**src/rtl/secded_ram_pkg.sv**
```systemverilog
// Shared definitions for the SECDED-protected RAM: codeword sizing, FSM states
// and the Hamming bit-position helpers used by the codec.
package secded_ram_pkg;

  localparam int unsigned CntW = 8;

  typedef enum logic [1:0] {StInit, StIdle, StRd, StWb} state_e;

  // Smallest P with 2**P >= w + P + 1.
  function automatic int unsigned calc_p(int unsigned w);
    int unsigned p = 1;
    for (int unsigned i = 1; i < 32; i++) begin
      if ((1 << p) < w + p + 1) p++;
    end
    return p;
  endfunction

  // Codeword width: data + Hamming check bits + overall parity.
  function automatic int unsigned calc_c(int unsigned w);
    return w + calc_p(w) + 1;
  endfunction

  function automatic logic is_pow2(int unsigned x);
    return (x != 0) && ((x & (x - 1)) == 0);
  endfunction

  // Codeword position of data bit i: the i-th non-power-of-two position >= 1.
  // Position 0 holds the overall parity bit.
  function automatic int unsigned data_pos(int unsigned i);
    int unsigned cnt = 0;
    for (int unsigned j = 1; j < 64; j++) begin
      if (!is_pow2(j)) begin
        if (cnt == i) return j;
        cnt++;
      end
    end
    return 0;
  endfunction

endpackage

```
**src/rtl/secded_codec.sv**
```systemverilog
// Combinational Hamming SECDED encoder/decoder. code_out is encode(data_in);
// data_out/err_* describe code_in.
module secded_codec
  import secded_ram_pkg::*;
#(
  parameter int unsigned W = 8,
  localparam int unsigned C = calc_c(W)
) (
  input  logic [W-1:0] data_in,
  input  logic [C-1:0] code_in,
  output logic [C-1:0] code_out,
  output logic [W-1:0] data_out,
  output logic         err_single,
  output logic         err_double
);

  // XOR of the positions of all set bits, parity bit excluded.
  function automatic int unsigned syndrome(logic [C-1:0] cw);
    int unsigned s = 0;
    for (int unsigned j = 1; j < C; j++) begin
      if (cw[j]) s ^= j;
    end
    return s;
  endfunction

  logic [C-1:0] placed;
  int unsigned  enc_syn;

  // Encoder: scatter data, fill check bits so the syndrome is zero, add parity.
  always_comb begin
    placed = '0;
    for (int unsigned i = 0; i < W; i++) placed[data_pos(i)] = data_in[i];
    enc_syn  = syndrome(placed);
    code_out = placed;
    for (int unsigned i = 0; (1 << i) < C; i++) code_out[1 << i] = enc_syn[i];
    code_out[0] = ^code_out[C-1:1];
  end

  logic [C-1:0] fixed;
  int unsigned  dec_syn;
  logic         par;

  // Decoder: classify, flip the single bad bit if correctable, gather data.
  always_comb begin
    dec_syn    = syndrome(code_in);
    par        = ^code_in;
    err_single = par && (dec_syn < C);
    err_double = (!par && (dec_syn != 0)) || (par && (dec_syn >= C));
    fixed      = code_in;
    for (int unsigned j = 0; j < C; j++) begin
      if (err_single && (dec_syn == j)) fixed[j] = ~code_in[j];
    end
    for (int unsigned i = 0; i < W; i++) data_out[i] = fixed[data_pos(i)];
  end

endmodule

```
**src/rtl/secded_ram.sv**
```systemverilog
// Single-port RAM with Hamming SECDED protection, self-initialisation,
// error injection on writes and scrub-on-correct writeback.
module secded_ram
  import secded_ram_pkg::*;
#(
  parameter int unsigned N = 4,
  parameter int unsigned W = 8,
  localparam int unsigned C = calc_c(W)
) (
  input  logic            clk,
  input  logic            rst_n,
  input  logic            req_valid,
  input  logic            req_write,
  input  logic [N-1:0]    addr,
  input  logic [W-1:0]    wdata,
  input  logic            inj_en,
  input  logic [C-1:0]    inj_mask,
  output logic            req_ready,
  output logic            rsp_valid,
  output logic [W-1:0]    rdata,
  output logic            err_corr,
  output logic            err_uncorr,
  output logic [CntW-1:0] corr_cnt,
  output logic [CntW-1:0] uncorr_cnt
);

  logic [C-1:0] mem [2**N];

  state_e       state_q;
  logic [N-1:0] init_addr_q;
  logic [N-1:0] rd_addr_q;
  logic [C-1:0] rd_code_q;

  logic [W-1:0] enc_data;
  logic [C-1:0] enc_code;
  logic [W-1:0] enc_unused_data;
  logic         enc_unused_single;
  logic         enc_unused_double;

  logic [W-1:0] dec_data;
  logic         dec_single;
  logic         dec_double;
  logic [C-1:0] dec_unused_code;

  logic         mem_we;
  logic [N-1:0] mem_waddr;
  logic [C-1:0] mem_wcode;

  secded_codec #(.W(W)) u_enc (
    .data_in    (enc_data),
    .code_in    ('0),
    .code_out   (enc_code),
    .data_out   (enc_unused_data),
    .err_single (enc_unused_single),
    .err_double (enc_unused_double)
  );

  secded_codec #(.W(W)) u_dec (
    .data_in    ('0),
    .code_in    (rd_code_q),
    .code_out   (dec_unused_code),
    .data_out   (dec_data),
    .err_single (dec_single),
    .err_double (dec_double)
  );

  assign req_ready = (state_q == StIdle);

  // Encoder source: zero during init, corrected read data during writeback.
  always_comb begin
    case (state_q)
      StInit:  enc_data = '0;
      StWb:    enc_data = rdata;
      default: enc_data = wdata;
    endcase
  end

  // Write port select; nothing is written on a reset edge.
  always_comb begin
    mem_we    = 1'b0;
    mem_waddr = addr;
    mem_wcode = enc_code;
    if (rst_n) begin
      case (state_q)
        StInit: begin
          mem_we    = 1'b1;
          mem_waddr = init_addr_q;
        end
        StIdle: begin
          if (req_valid && req_write) begin
            mem_we    = 1'b1;
            mem_wcode = enc_code ^ (inj_en ? inj_mask : '0);
          end
        end
        StWb: begin
          mem_we    = 1'b1;
          mem_waddr = rd_addr_q;
        end
        default: ;
      endcase
    end
  end

  // Storage array write.
  always_ff @(posedge clk) begin
    if (mem_we) mem[mem_waddr] <= mem_wcode;
  end

  // Control FSM with registered response outputs and saturating counters.
  always_ff @(posedge clk) begin
    if (!rst_n) begin
      state_q     <= StInit;
      init_addr_q <= '0;
      rd_addr_q   <= '0;
      rd_code_q   <= '0;
      rsp_valid   <= 1'b0;
      rdata       <= '0;
      err_corr    <= 1'b0;
      err_uncorr  <= 1'b0;
      corr_cnt    <= '0;
      uncorr_cnt  <= '0;
    end else begin
      rsp_valid  <= 1'b0;
      err_corr   <= 1'b0;
      err_uncorr <= 1'b0;
      case (state_q)
        StInit: begin
          init_addr_q <= init_addr_q + N'(1);
          if (&init_addr_q) state_q <= StIdle;
        end
        StIdle: begin
          if (req_valid && !req_write) begin
            rd_code_q <= mem[addr];
            rd_addr_q <= addr;
            state_q   <= StRd;
          end
        end
        StRd: begin
          rsp_valid  <= 1'b1;
          rdata      <= dec_data;
          err_corr   <= dec_single;
          err_uncorr <= dec_double;
          if (dec_single && (corr_cnt != '1)) corr_cnt <= corr_cnt + CntW'(1);
          if (dec_double && (uncorr_cnt != '1)) uncorr_cnt <= uncorr_cnt + CntW'(1);
          state_q <= dec_single ? StWb : StIdle;
        end
        StWb: state_q <= StIdle;
        default: state_q <= StIdle;
      endcase
    end
  end

endmodule

```
**config.mk**
```make
export PLATFORM = ihp-sg13g2
export DESIGN_NAME = secded_ram
export DESIGN_NICKNAME = d
export VERILOG_FILES = /design/src/rtl/secded_ram_pkg.sv /design/src/rtl/secded_codec.sv /design/src/rtl/secded_ram.sv
export SDC_FILE = /design/constraint.sdc
export NUM_CORES = 1
export LEC_CHECK = 0
export ABC_AREA = 1
export BUFFER_PORTS_ARGS = -buffer_cell sg13g2_buf_2
export CAP_MARGIN = 30
export CORE_MARGIN = 24
export CORE_UTILIZATION = 45
export CTS_CLUSTER_DIAMETER = 120
export DETAILED_ROUTE_END_ITERATION = 8
export HOLD_SLACK_MARGIN = 0.02
export PLACE_DENSITY = 0.6
export SLEW_MARGIN = 20
export SYNTH_ARGS = -nofsm -noshare
export SYNTH_HDL_FRONTEND = slang
export SYNTH_SLANG_ARGS = --single-unit
```
**constraint.sdc**
```tcl
create_clock -name clk -period 2.28 [get_ports clk]
set_clock_uncertainty 0.15 [all_clocks]
set_input_delay 0.57 -clock clk [delete_from_list [all_inputs] [get_ports clk]]
set_output_delay 0.57 -clock clk [all_outputs]
set_load 0.02 [all_outputs]
```
==> results by group, run 1 <==
Route
  • DR iter-0 viols: 441
  • Vias: 11200
  • Remaining antenna violation count: 0
  • Vias per inst: 5.52
  • Pre-Repair DR Iteration Count: 5
  • Routed length per instance: 24.4 um
  • Drt drc: 0
  • Drt total wl: 49500 um

Synthesis
  • Xor-xnor portion of the synthesized cell area: 0.0357
  • Yosys top cell area share: 0.527
  • Dominant cells by area after synthesis: dfrbpq_1 (53%), nand2_1 (8.3%), o21ai_1 (7.2%)
  • Primary FF master, synth: dfrbpq_1
  • Mux contribution to synthesized area: 0.00831
  • Largest area contributor in the netlist: dfrbpq_1
  • Simple-gate share of the synthesized area: 0.201
  • Gate Count Post-Synth: 1555
  • Compound-Gate Fraction of Synth Area: 0.160
  • Largest family of logic cells by synthesized area: simple AND/OR/NAND/NOR gates
  • Register area share after synthesis: 0.527
  • Yosys warns: 1
  • Post-synth cell types: 30
  • Syn avg cell area: 15.4 sq um
  • Cell Area, Synth: 24000 sq um
  • #FFs+latches synth: 258

GRT
  • Number of global-route vias before repair: 11400
  • Largest net degree at the start of global routing: 9
  • First-pass GRT wire length: 76500 um
  • Initial antenna violation count: 0
  • Gr ovfl total: 0
  • GRT Util Overall: 0.0837

Timing
  • Final setup viols: 0
  • RSZ-0062 raised after global routing: no
  • Final period utilization: 0.893
  • Slew at the pin with the worst max-slew slack: 0.362 ns
  • Hold Vio Cnt, Final: 0
  • Setup_tns: 0 ns
  • Max Freq: 491 MHz
  • Max-fanout violation count: 0
  • Pins Over Slew Limit: 0
  • Min Tclk post-route: 2.04 ns
  • Slew headroom: 0.856

Clocking
  • Post-cts hold buffer count: 0
  • CTS H-tree depth: 3
  • Root buf cell: buf_8
  • CTS tree: built
  • Total setup buffers inserted after CTS: 0
  • Worst-Skew Late Latency: 0.31 ns
  • Clock sink count: 258
  • Max clock buf depth: 3
  • TritonCTS buffer count: 42
  • Worst-path clk slew: 0.03 ns
  • CTS resizes: 0

Floorplanning
  • Initial Utilization: 0.458
  • N_taps: 0
  • Chip width: 279 um
  • Rows: 60
  • Core area: 52400 sq um
  • Die Area: 77800 sq um
  • Die H: 279 um
  • # IOs: 58

Pwr
  • Power Density: 406 nW/um^2
  • Peak VDD IR: 5.97 mV
  • Leak pwr: 1580 nW

Setup path
  • Crit path max-delay family: simple AND/OR/NAND/NOR gates
  • Bufs and invs on worst path: 5
  • CP max-delay cell: dfrbpq_1
  • Worst endpoint required time: 2.31 ns
  • Largest stage delay on the critical path: 0.23 ns
  • Crit end category: flop
  • CP Max Fanout: 8
  • CP Launch Type: flop
  • Cell mode on critical path: nand2_1
  • WP data arrival: 2.07 ns
  • Kind of critical path: flop to flop
  • Critical-path cell list: nand2_2 -> inv_2 -> buf_1 -> nand2_1 -> o21ai_1 -> inv_2 -> nand2_1 -> nand3_1 -> nand2_2 -> nand2_1 -> nand2_1 -> inv_1 -> nand2_1 -> nand2_2 -> buf_8 -> nand2_1 -> nand2_1

Finish
  • Nets: 2049
  • Cell area after layout: 29500 sq um
  • Count of filler cells inserted in the layout: 2916
  • # diodes: 0
  • Fin util: 0.564
  • P&R area growth vs syn: 23.0%
  • Share of cells above drive strength 1: 0.106

Min path
  • Worst min-delay path class: flop to flop

Run
  • Max-Cap Viols: 0

Placement
  • Post-DP HPWL: 38900 um
  • I/O Buffers: 57
  • RePlAce Congestion: 0.509
  • Placed inst area: 27500 sq um

Run status
  • Status: finished, final reports clean
## worst reg2reg max path: cells and delay by family, from the launching register on
family	cells	stage delay (ns)
flops	1	0.23
compound gates	1	0.14
buf+inv	5	0.53
simple gates	11	0.86
## state kept, by name, summed over array words and instances (netlist names)
register / cells
uncorr_cnt: 8
rdata: 8
rd_code_q: 13
state_q: 2
corr_cnt: 8
init_addr_q: 4
err_corr: 1
rd_addr_q: 4
rsp_valid: 1
mem: 208
err_uncorr: 1
## layout make-up
type	count	area, sq um	area share
clock buffers	50	2070	0.0702
tie cells	258	1870	0.0634
flip-flops and latches	258	12600	0.428
multi-input cells	1083	9720	0.329
inverters	113	648	0.0219
repair buffers	263	2590	0.0875
## path summary, 6_finish.rpt
path,slack [ns],to,cells after the start,startpoint
worst max-delay path,0.24,mem[8][0],17,state_q[0]
worst min-delay path,0.13,mem[8][3],2,mem[8][3]
worst max register to register,0.24,mem[8][0],17,state_q[0]
worst min register to register,0.13,mem[8][3],2,mem[8][3]
## layer usage
layer   wire length (um)  share of wire  vias to the layer above  global-route usage
Metal1                 -              -                     6010                   -
Metal4              1270          0.026                        2            0.000664
Metal2             24600           0.50                     4973               0.193
Metal3             23500           0.48                      201               0.146
Metal5                44        0.00089                        -                   0
## synthesized netlist by cell type (all sizes together) (17+ instances only)
master,n
nand2,286
dfrbpq,258
o21ai,191
a21oi,180
nor2,120
inv,113
buf,100
nand2b,82
nand3,70
xnor2,51
a22oi,20
nor2b,20
nor3,17
## cell usage in the layout, fill, tap and decap left out, types with 51 or more instances in the layout
| cell type | n |
|---|---|
| dfrbpq_1 | 258 |
| a21oi_1 | 178 |
| buf_2 | 88 |
| xnor2_1 | 51 |
| o21ai_1 | 191 |
| nor2_1 | 118 |
| nand3_1 | 70 |
| tiehi | 258 |
| nand2_1 | 273 |
| nand2b_1 | 82 |
| inv_1 | 95 |
| buf_1 | 136 |
## per-stage QoR
stage,worst slack [ns],cells,power [mW],hold WS (ns)
after floorplan,0.464,1812,7.46,0.115
after global placement,0.167,1975,7.69,0.125
after detailed placement,0.154,1975,7.72,0.130
after CTS,0.252,2025,12.0,0.138
after global routing,0.0584,2025,12.3,0.147
final,0.243,2025,12.0,0.134
## where the power goes
| group | internal [mW] | switching (mW) |
|---|---|---|
| clock network | 2.89 | 1.41 |
| logic | 0.322 | 0.440 |
| registers | 6.76 | 0.152 |
## cells by family (layout without fill, tap and decap cells)
family | Yosys count | after routing
AO/OA/AOI/OAI | 408 | 408
XOR/XNOR | 59 | 59
buffers and inverters | 213 | 426
flip-flops | 258 | 258
multiplexers | 11 | 11
other | 1 | 258
AND/OR/NAND/NOR | 605 | 605
Note: power is estimated with default switching activity, not from simulation.
==> run 2: changes to the inputs <==
--- a/config.mk
+++ b/config.mk
@@ -13,8 +13,9 @@
 export CTS_CLUSTER_DIAMETER = 120
 export DETAILED_ROUTE_END_ITERATION = 8
 export HOLD_SLACK_MARGIN = 0.02
-export PLACE_DENSITY = 0.6
+export PLACE_DENSITY = 0.59
 export SLEW_MARGIN = 20
 export SYNTH_ARGS = -nofsm -noshare
 export SYNTH_HDL_FRONTEND = slang
+export SYNTH_HIERARCHICAL = 1
 export SYNTH_SLANG_ARGS = --single-unit
==> run 2 against run 1 <==
Net effect:
- hold slack worse by 0.0010 ns
- design area grew 9.4%
- first-iteration DRC count increased by 73%
- clock power grew 1%
- via count is 18% higher
- register-to-register slack worse by 0.06 ns
- sequential share of layout area is 3.7 points lower
- synthesized cell count up 22%
- final cell count is 17% higher
- largest power group unchanged
==> results by group, run 2 <==
Run status
  • Status: finished, final reports clean

GRT
  • Gr ovfl total: 0
  • Number of global-route vias before repair: 13500
  • First-pass GRT wire length: 90800 um
  • GRT Util Overall: 0.0900
  • Initial antenna violation count: 0
  • Largest net degree at the start of global routing: 9

Timing
  • Slew at the pin with the worst max-slew slack: 0.367 ns
  • Slew headroom: 0.853
  • Final setup viols: 0
  • Pins Over Slew Limit: 0
  • Hold Vio Cnt, Final: 0
  • Final period utilization: 0.919
  • Max Freq: 477 MHz
  • RSZ-0062 raised after global routing: no
  • Setup_tns: 0 ns
  • Post-layout worst setup margin: 0.185 ns
  • Min Tclk post-route: 2.10 ns
  • Max-fanout violation count: 0

Clocking
  • Max clock buf depth: 3
  • Worst-Skew Late Latency: 0.31 ns
  • CTS H-tree depth: 3
  • Clock sink count: 258
  • CTS tree: built
  • TritonCTS buffer count: 42
  • Root buf cell: buf_8
  • Worst-path clk slew: 0.03 ns
  • CTS resizes: 0

Setup path
  • Worst endpoint required time: 2.32 ns
  • CP Launch Type: flop
  • Kind of critical path: flop to flop
  • Reg-to-Reg End: mem[10][0]
  • Crit end category: flop
  • CP Max Fanout: 8
  • WP data arrival: 2.13 ns
  • R2R cell count: 13
  • Critical R2R Launch: state_q[0]
  • Flop2flop setup slack: 0.18 ns

Placement
  • Worst slack, placed: 0.0148 ns
  • RePlAce Congestion: 0.540
  • Placed cell count: 2318
  • Post-DP HPWL: 46400 um
  • I/O Buffers: 57

Finish
  • Biggest register: mem
  • Count of filler cells inserted in the layout: 3457
  • Max reg flops: 208
  • Most frequent cells in the layout: nand2_1 (518), nand3_1 (326), dfrbpq_1 (258), tiehi (258), buf_1 (162)
  • P&R area growth vs syn: 19.7%
  • Nets: 2398
  • # diodes: 0
  • Top Registers: mem: 208 flops, rd_code_q: 13 flops
  • Non-Filler Instances: 2374
  • Commonest non-fill, non-tap cell in the layout: nand2_1
  • Share of cells above drive strength 1: 0.141

Floorplanning
  • Die Area: 85800 sq um
  • Rows: 64
  • Initial Utilization: 0.456
  • Chip width: 293 um
  • N_taps: 0
  • # IOs: 58
  • Core area: 59200 sq um
  • Die H: 293 um

Route
  • DRT Metal2 WL: 30200 um
  • Metal4 routed WL: 1740 um
  • Remaining antenna violation count: 0
  • Vias per inst: 5.55
  • Metal3 WL: 27300 um
  • Vias: 13200
  • Pre-Repair DR Iteration Count: 5
  • Routed length per instance: 24.9 um
  • DR iter-0 viols: 765
  • Drt total wl: 59200 um
  • Drt drc: 0

Synthesis
  • Cell Area, Synth: 27000 sq um
  • Syn avg cell area: 14.2 sq um
  • Gate Count Post-Synth: 1898
  • Yosys warns: 5

Min path
  • Worst Hold End: mem[14][6]
  • Worst min-delay path class: flop to flop
  • Hold path depth: 2
  • HP Start: mem[14][6]

Pwr
  • Peak VDD IR: 12.0 mV
  • Final Total Pwr: 11.8 mW
  • Power Density: 365 nW/um^2
  • Leak pwr: 1820 nW

Run
  • Max-Cap Viols: 0
[run 2: final cells by class]
| type | count | area (sq um) | share of cell area |
|---|---|---|---|
| Timing Repair Buffer | 310 | 3000 | 0.0927 |
| Tie cell | 258 | 1870 | 0.0579 |
| Multi-Input combinational cell | 1375 | 12000 | 0.373 |
| Sequential cell | 258 | 12600 | 0.391 |
| Clock buffer | 50 | 2070 | 0.0641 |
| Inverter | 123 | 693 | 0.0214 |
[run 2: through the flow]
step	utilization	instance area, sq um	hold WS [ns]
2_1_floorplan	-	28900	0.113
3_3_place_gp	0.510	30200	0.124
3_5_place_dp	0.510	30200	0.126
4_1_cts	0.545	32300	0.134
5_1_grt	0.546	32300	0.147
6_report	0.546	32300	0.133
[run 2: how the worst max path moves through the flow]
stage,start,end,depth (start not counted)
final,state_q[0],mem[10][0],13
after global routing,rd_code_q[6],uncorr_cnt[1],15
after CTS,state_q[0],mem[10][0],12
after detailed placement,wdata[6],mem[10][0],11
after global placement,wdata[0],mem[15][0],11
after floorplan,state_q[0],mem[11][0],13
[run 2: timing repair]
item	CTS	global route
setup buffers	0	6
hold buffers	0	0
endpoints found under the setup margin	0	22
[run 2: layer usage]
metal / global-route usage / up-vias / part of all wire
Metal5: 0 / - / 0.00057
Metal4: 0.000904 / 4 / 0.029
Metal3: 0.150 / 249 / 0.46
Metal2: 0.215 / 5923 / 0.51
Metal1: - / 6994 / -
[run 2: worst max-delay path: stages, from the launching register on]
cell and delay, ns:
dfrbpq_1 0.25, inv_2 0.05, nor2_2 0.16, buf_1 0.14, o21ai_1 0.09, o21ai_1 0.13, xor2_1 0.23, xnor2_1 0.14
xnor2_1 0.12, xnor2_1 0.10, buf_2 0.13, buf_4 0.14, nand3_1 0.10, nand2_1 0.05
[run 2: where the power goes]
group / switching [mW] / internal, mW
clock: 1.45 / 2.89
combinational: 0.486 / 0.287
sequential: 0.108 / 6.56
==> run 3: changes to the inputs <==
--- a/config.mk
+++ b/config.mk
@@ -13,6 +13,7 @@
 export CTS_CLUSTER_DIAMETER = 120
 export DETAILED_ROUTE_END_ITERATION = 8
 export HOLD_SLACK_MARGIN = 0.02
+export MAX_ROUTING_LAYER = Metal4
 export PLACE_DENSITY = 0.59
 export SLEW_MARGIN = 20
 export SYNTH_ARGS = -nofsm -noshare
==> run 3 against run 2 <==
Net effect:
- final cell count did not move
- sequential power is essentially flat
- critical path depth decreased by 2
- clock power barely moved
- non-clock buffer count unchanged
- critical path type unchanged
- largest cell class unchanged
==> results by group, run 3 (synthesized netlist as in run 2, its figures left out) <==
Pwr
  • Leak pwr: 1820 nW
  • Final Total Pwr: 11.8 mW
  • Power Density: 365 nW/um^2
  • Peak VDD IR: 12.0 mV

Clocking
  • Clock sink count: 258
  • Worst-Skew Late Latency: 0.31 ns
  • CTS H-tree depth: 3
  • Root buf cell: buf_8
  • Max clock buf depth: 3
  • Worst-path clk slew: 0.03 ns
  • CTS tree: built
  • TritonCTS buffer count: 42

Floorplanning
  • Rows: 64
  • Die Area: 85800 sq um
  • # IOs: 58
  • Chip width: 293 um
  • N_taps: 0
  • Die H: 293 um
  • Core area: 59200 sq um
  • Initial Utilization: 0.456

Setup path
  • Kind of critical path: flop to flop
  • CP Launch Type: flop
  • CP Max Fanout: 8
  • Worst endpoint required time: 2.31 ns
  • WP data arrival: 2.11 ns
  • Crit end category: flop

Route
  • Metal3 WL: 27400 um
  • Remaining antenna violation count: 0
  • Metal4 routed WL: 1410 um
  • Drt drc: 0
  • Pre-Repair DR Iteration Count: 5
  • Vias per inst: 5.52
  • DRT Metal2 WL: 30500 um
  • Vias: 13100
  • Routed length per instance: 25.0 um
  • DR iter-0 viols: 701
  • Drt total wl: 59300 um

Finish
  • Biggest register: mem
  • Commonest non-fill, non-tap cell in the layout: nand2_1
  • Max reg flops: 208
  • Nets: 2398
  • Top Registers: mem: 208 flops, rd_code_q: 13 flops
  • # diodes: 0
  • Share of cells above drive strength 1: 0.141
  • P&R area growth vs syn: 19.7%
  • Cell area after layout: 32300 sq um
  • Most frequent cells in the layout: nand2_1 (518), nand3_1 (326), dfrbpq_1 (258), tiehi (258), buf_1 (162)
  • Count of filler cells inserted in the layout: 3455

Timing
  • Setup_tns: 0 ns
  • Pins Over Slew Limit: 0
  • Slew headroom: 0.846
  • RSZ-0062 raised after global routing: no
  • Worst hold slack: 0.134 ns
  • Post-layout worst setup margin: 0.203 ns
  • Max-fanout violation count: 0
  • Min Tclk post-route: 2.08 ns
  • Max Freq: 481 MHz
  • Final period utilization: 0.911
  • Hold Vio Cnt, Final: 0
  • Slew at the pin with the worst max-slew slack: 0.386 ns
  • Final setup viols: 0

GRT
  • Gr ovfl total: 0
  • Number of global-route vias before repair: 13600
  • Largest net degree at the start of global routing: 9
  • GRT Util Overall: 0.124
  • Initial antenna violation count: 0
  • First-pass GRT wire length: 91000 um

Run
  • Max-Cap Viols: 0

Placement
  • Worst slack, placed: 0.0148 ns
  • Placed inst area: 30200 sq um
  • Post-DP HPWL: 46400 um
  • I/O Buffers: 57
  • RePlAce Congestion: 0.652

Min path
  • Worst min-delay path class: flop to flop

Run status
  • Status: finished, final reports clean
==> run 3: changes by cell type in the layout (fill, tap and decap cells not counted) <==
cell | before | now
buf_2 | 102 | 101
buf_8 | 34 | 35
==> run 3: area by class of cell <==
class | count | area (sq um) | share of cell area
tie cells | 258 | 1870 | 0.0579
inverters | 123 | 693 | 0.0214
flip-flops and latches | 258 | 12600 | 0.391
clock buffers | 50 | 2070 | 0.0641
multi-input cells | 1375 | 12000 | 0.373
repair buffers | 310 | 3010 | 0.0931
==> run 3: repair_timing <==
| item | 4_1_cts | 5_1_grt |
|---|---|---|
| setup buffers | 0 | 6 |
| endpoints found under the setup margin | 0 | 21 |
| hold buffers | 0 | 0 |
| gates resized for setup | 0 | 0 |
==> run 3: where the power goes <==
| part | internal, mW | switching (mW) | total (mW) |
|---|---|---|---|
| Sequential | 6.56 | 0.108 | 6.67 |
| Clock | 2.89 | 1.46 | 4.35 |
| Combinational | 0.287 | 0.486 | 0.773 |
==> run 3: final timing paths <==
path	from	to	slack, ns	depth (start not counted)
setup reg to reg	state_q[0]	mem[14][2]	0.20	11
setup / recovery	state_q[0]	mem[14][2]	0.20	11
hold reg to reg	mem[4][3]	mem[4][3]	0.13	2
hold / removal	mem[4][3]	mem[4][3]	0.13	2
==> run 3: metal layers <==
metal | vias to the layer above | share of wire | global-route usage
Metal1 | 6995 | - | -
Metal2 | 5912 | 0.51 | 0.215
Metal3 | 205 | 0.46 | 0.150
Metal4 | 0 | 0.024 | 0.000904
Metal5 | - | 0 | -
==> run 3: critical path, stage by stage (launching register included) <==
cell	delay (ns)
dfrbpq_1	0.25
inv_2	0.05
nor2_2	0.16
buf_1	0.14
o21ai_1	0.09
o21ai_1	0.11
xnor2_1	0.16
xnor2_1	0.17
xnor2_1	0.34
buf_8	0.18
nand3_1	0.09
nand2_1	0.05
==> run 3: through the flow <==
step / std cells / util
6_report: 2374 / 0.546
5_1_grt: 2374 / 0.546
4_1_cts: 2368 / 0.545
3_5_place_dp: 2318 / 0.510
3_3_place_gp: 2318 / 0.510
2_1_floorplan: 2155 / -
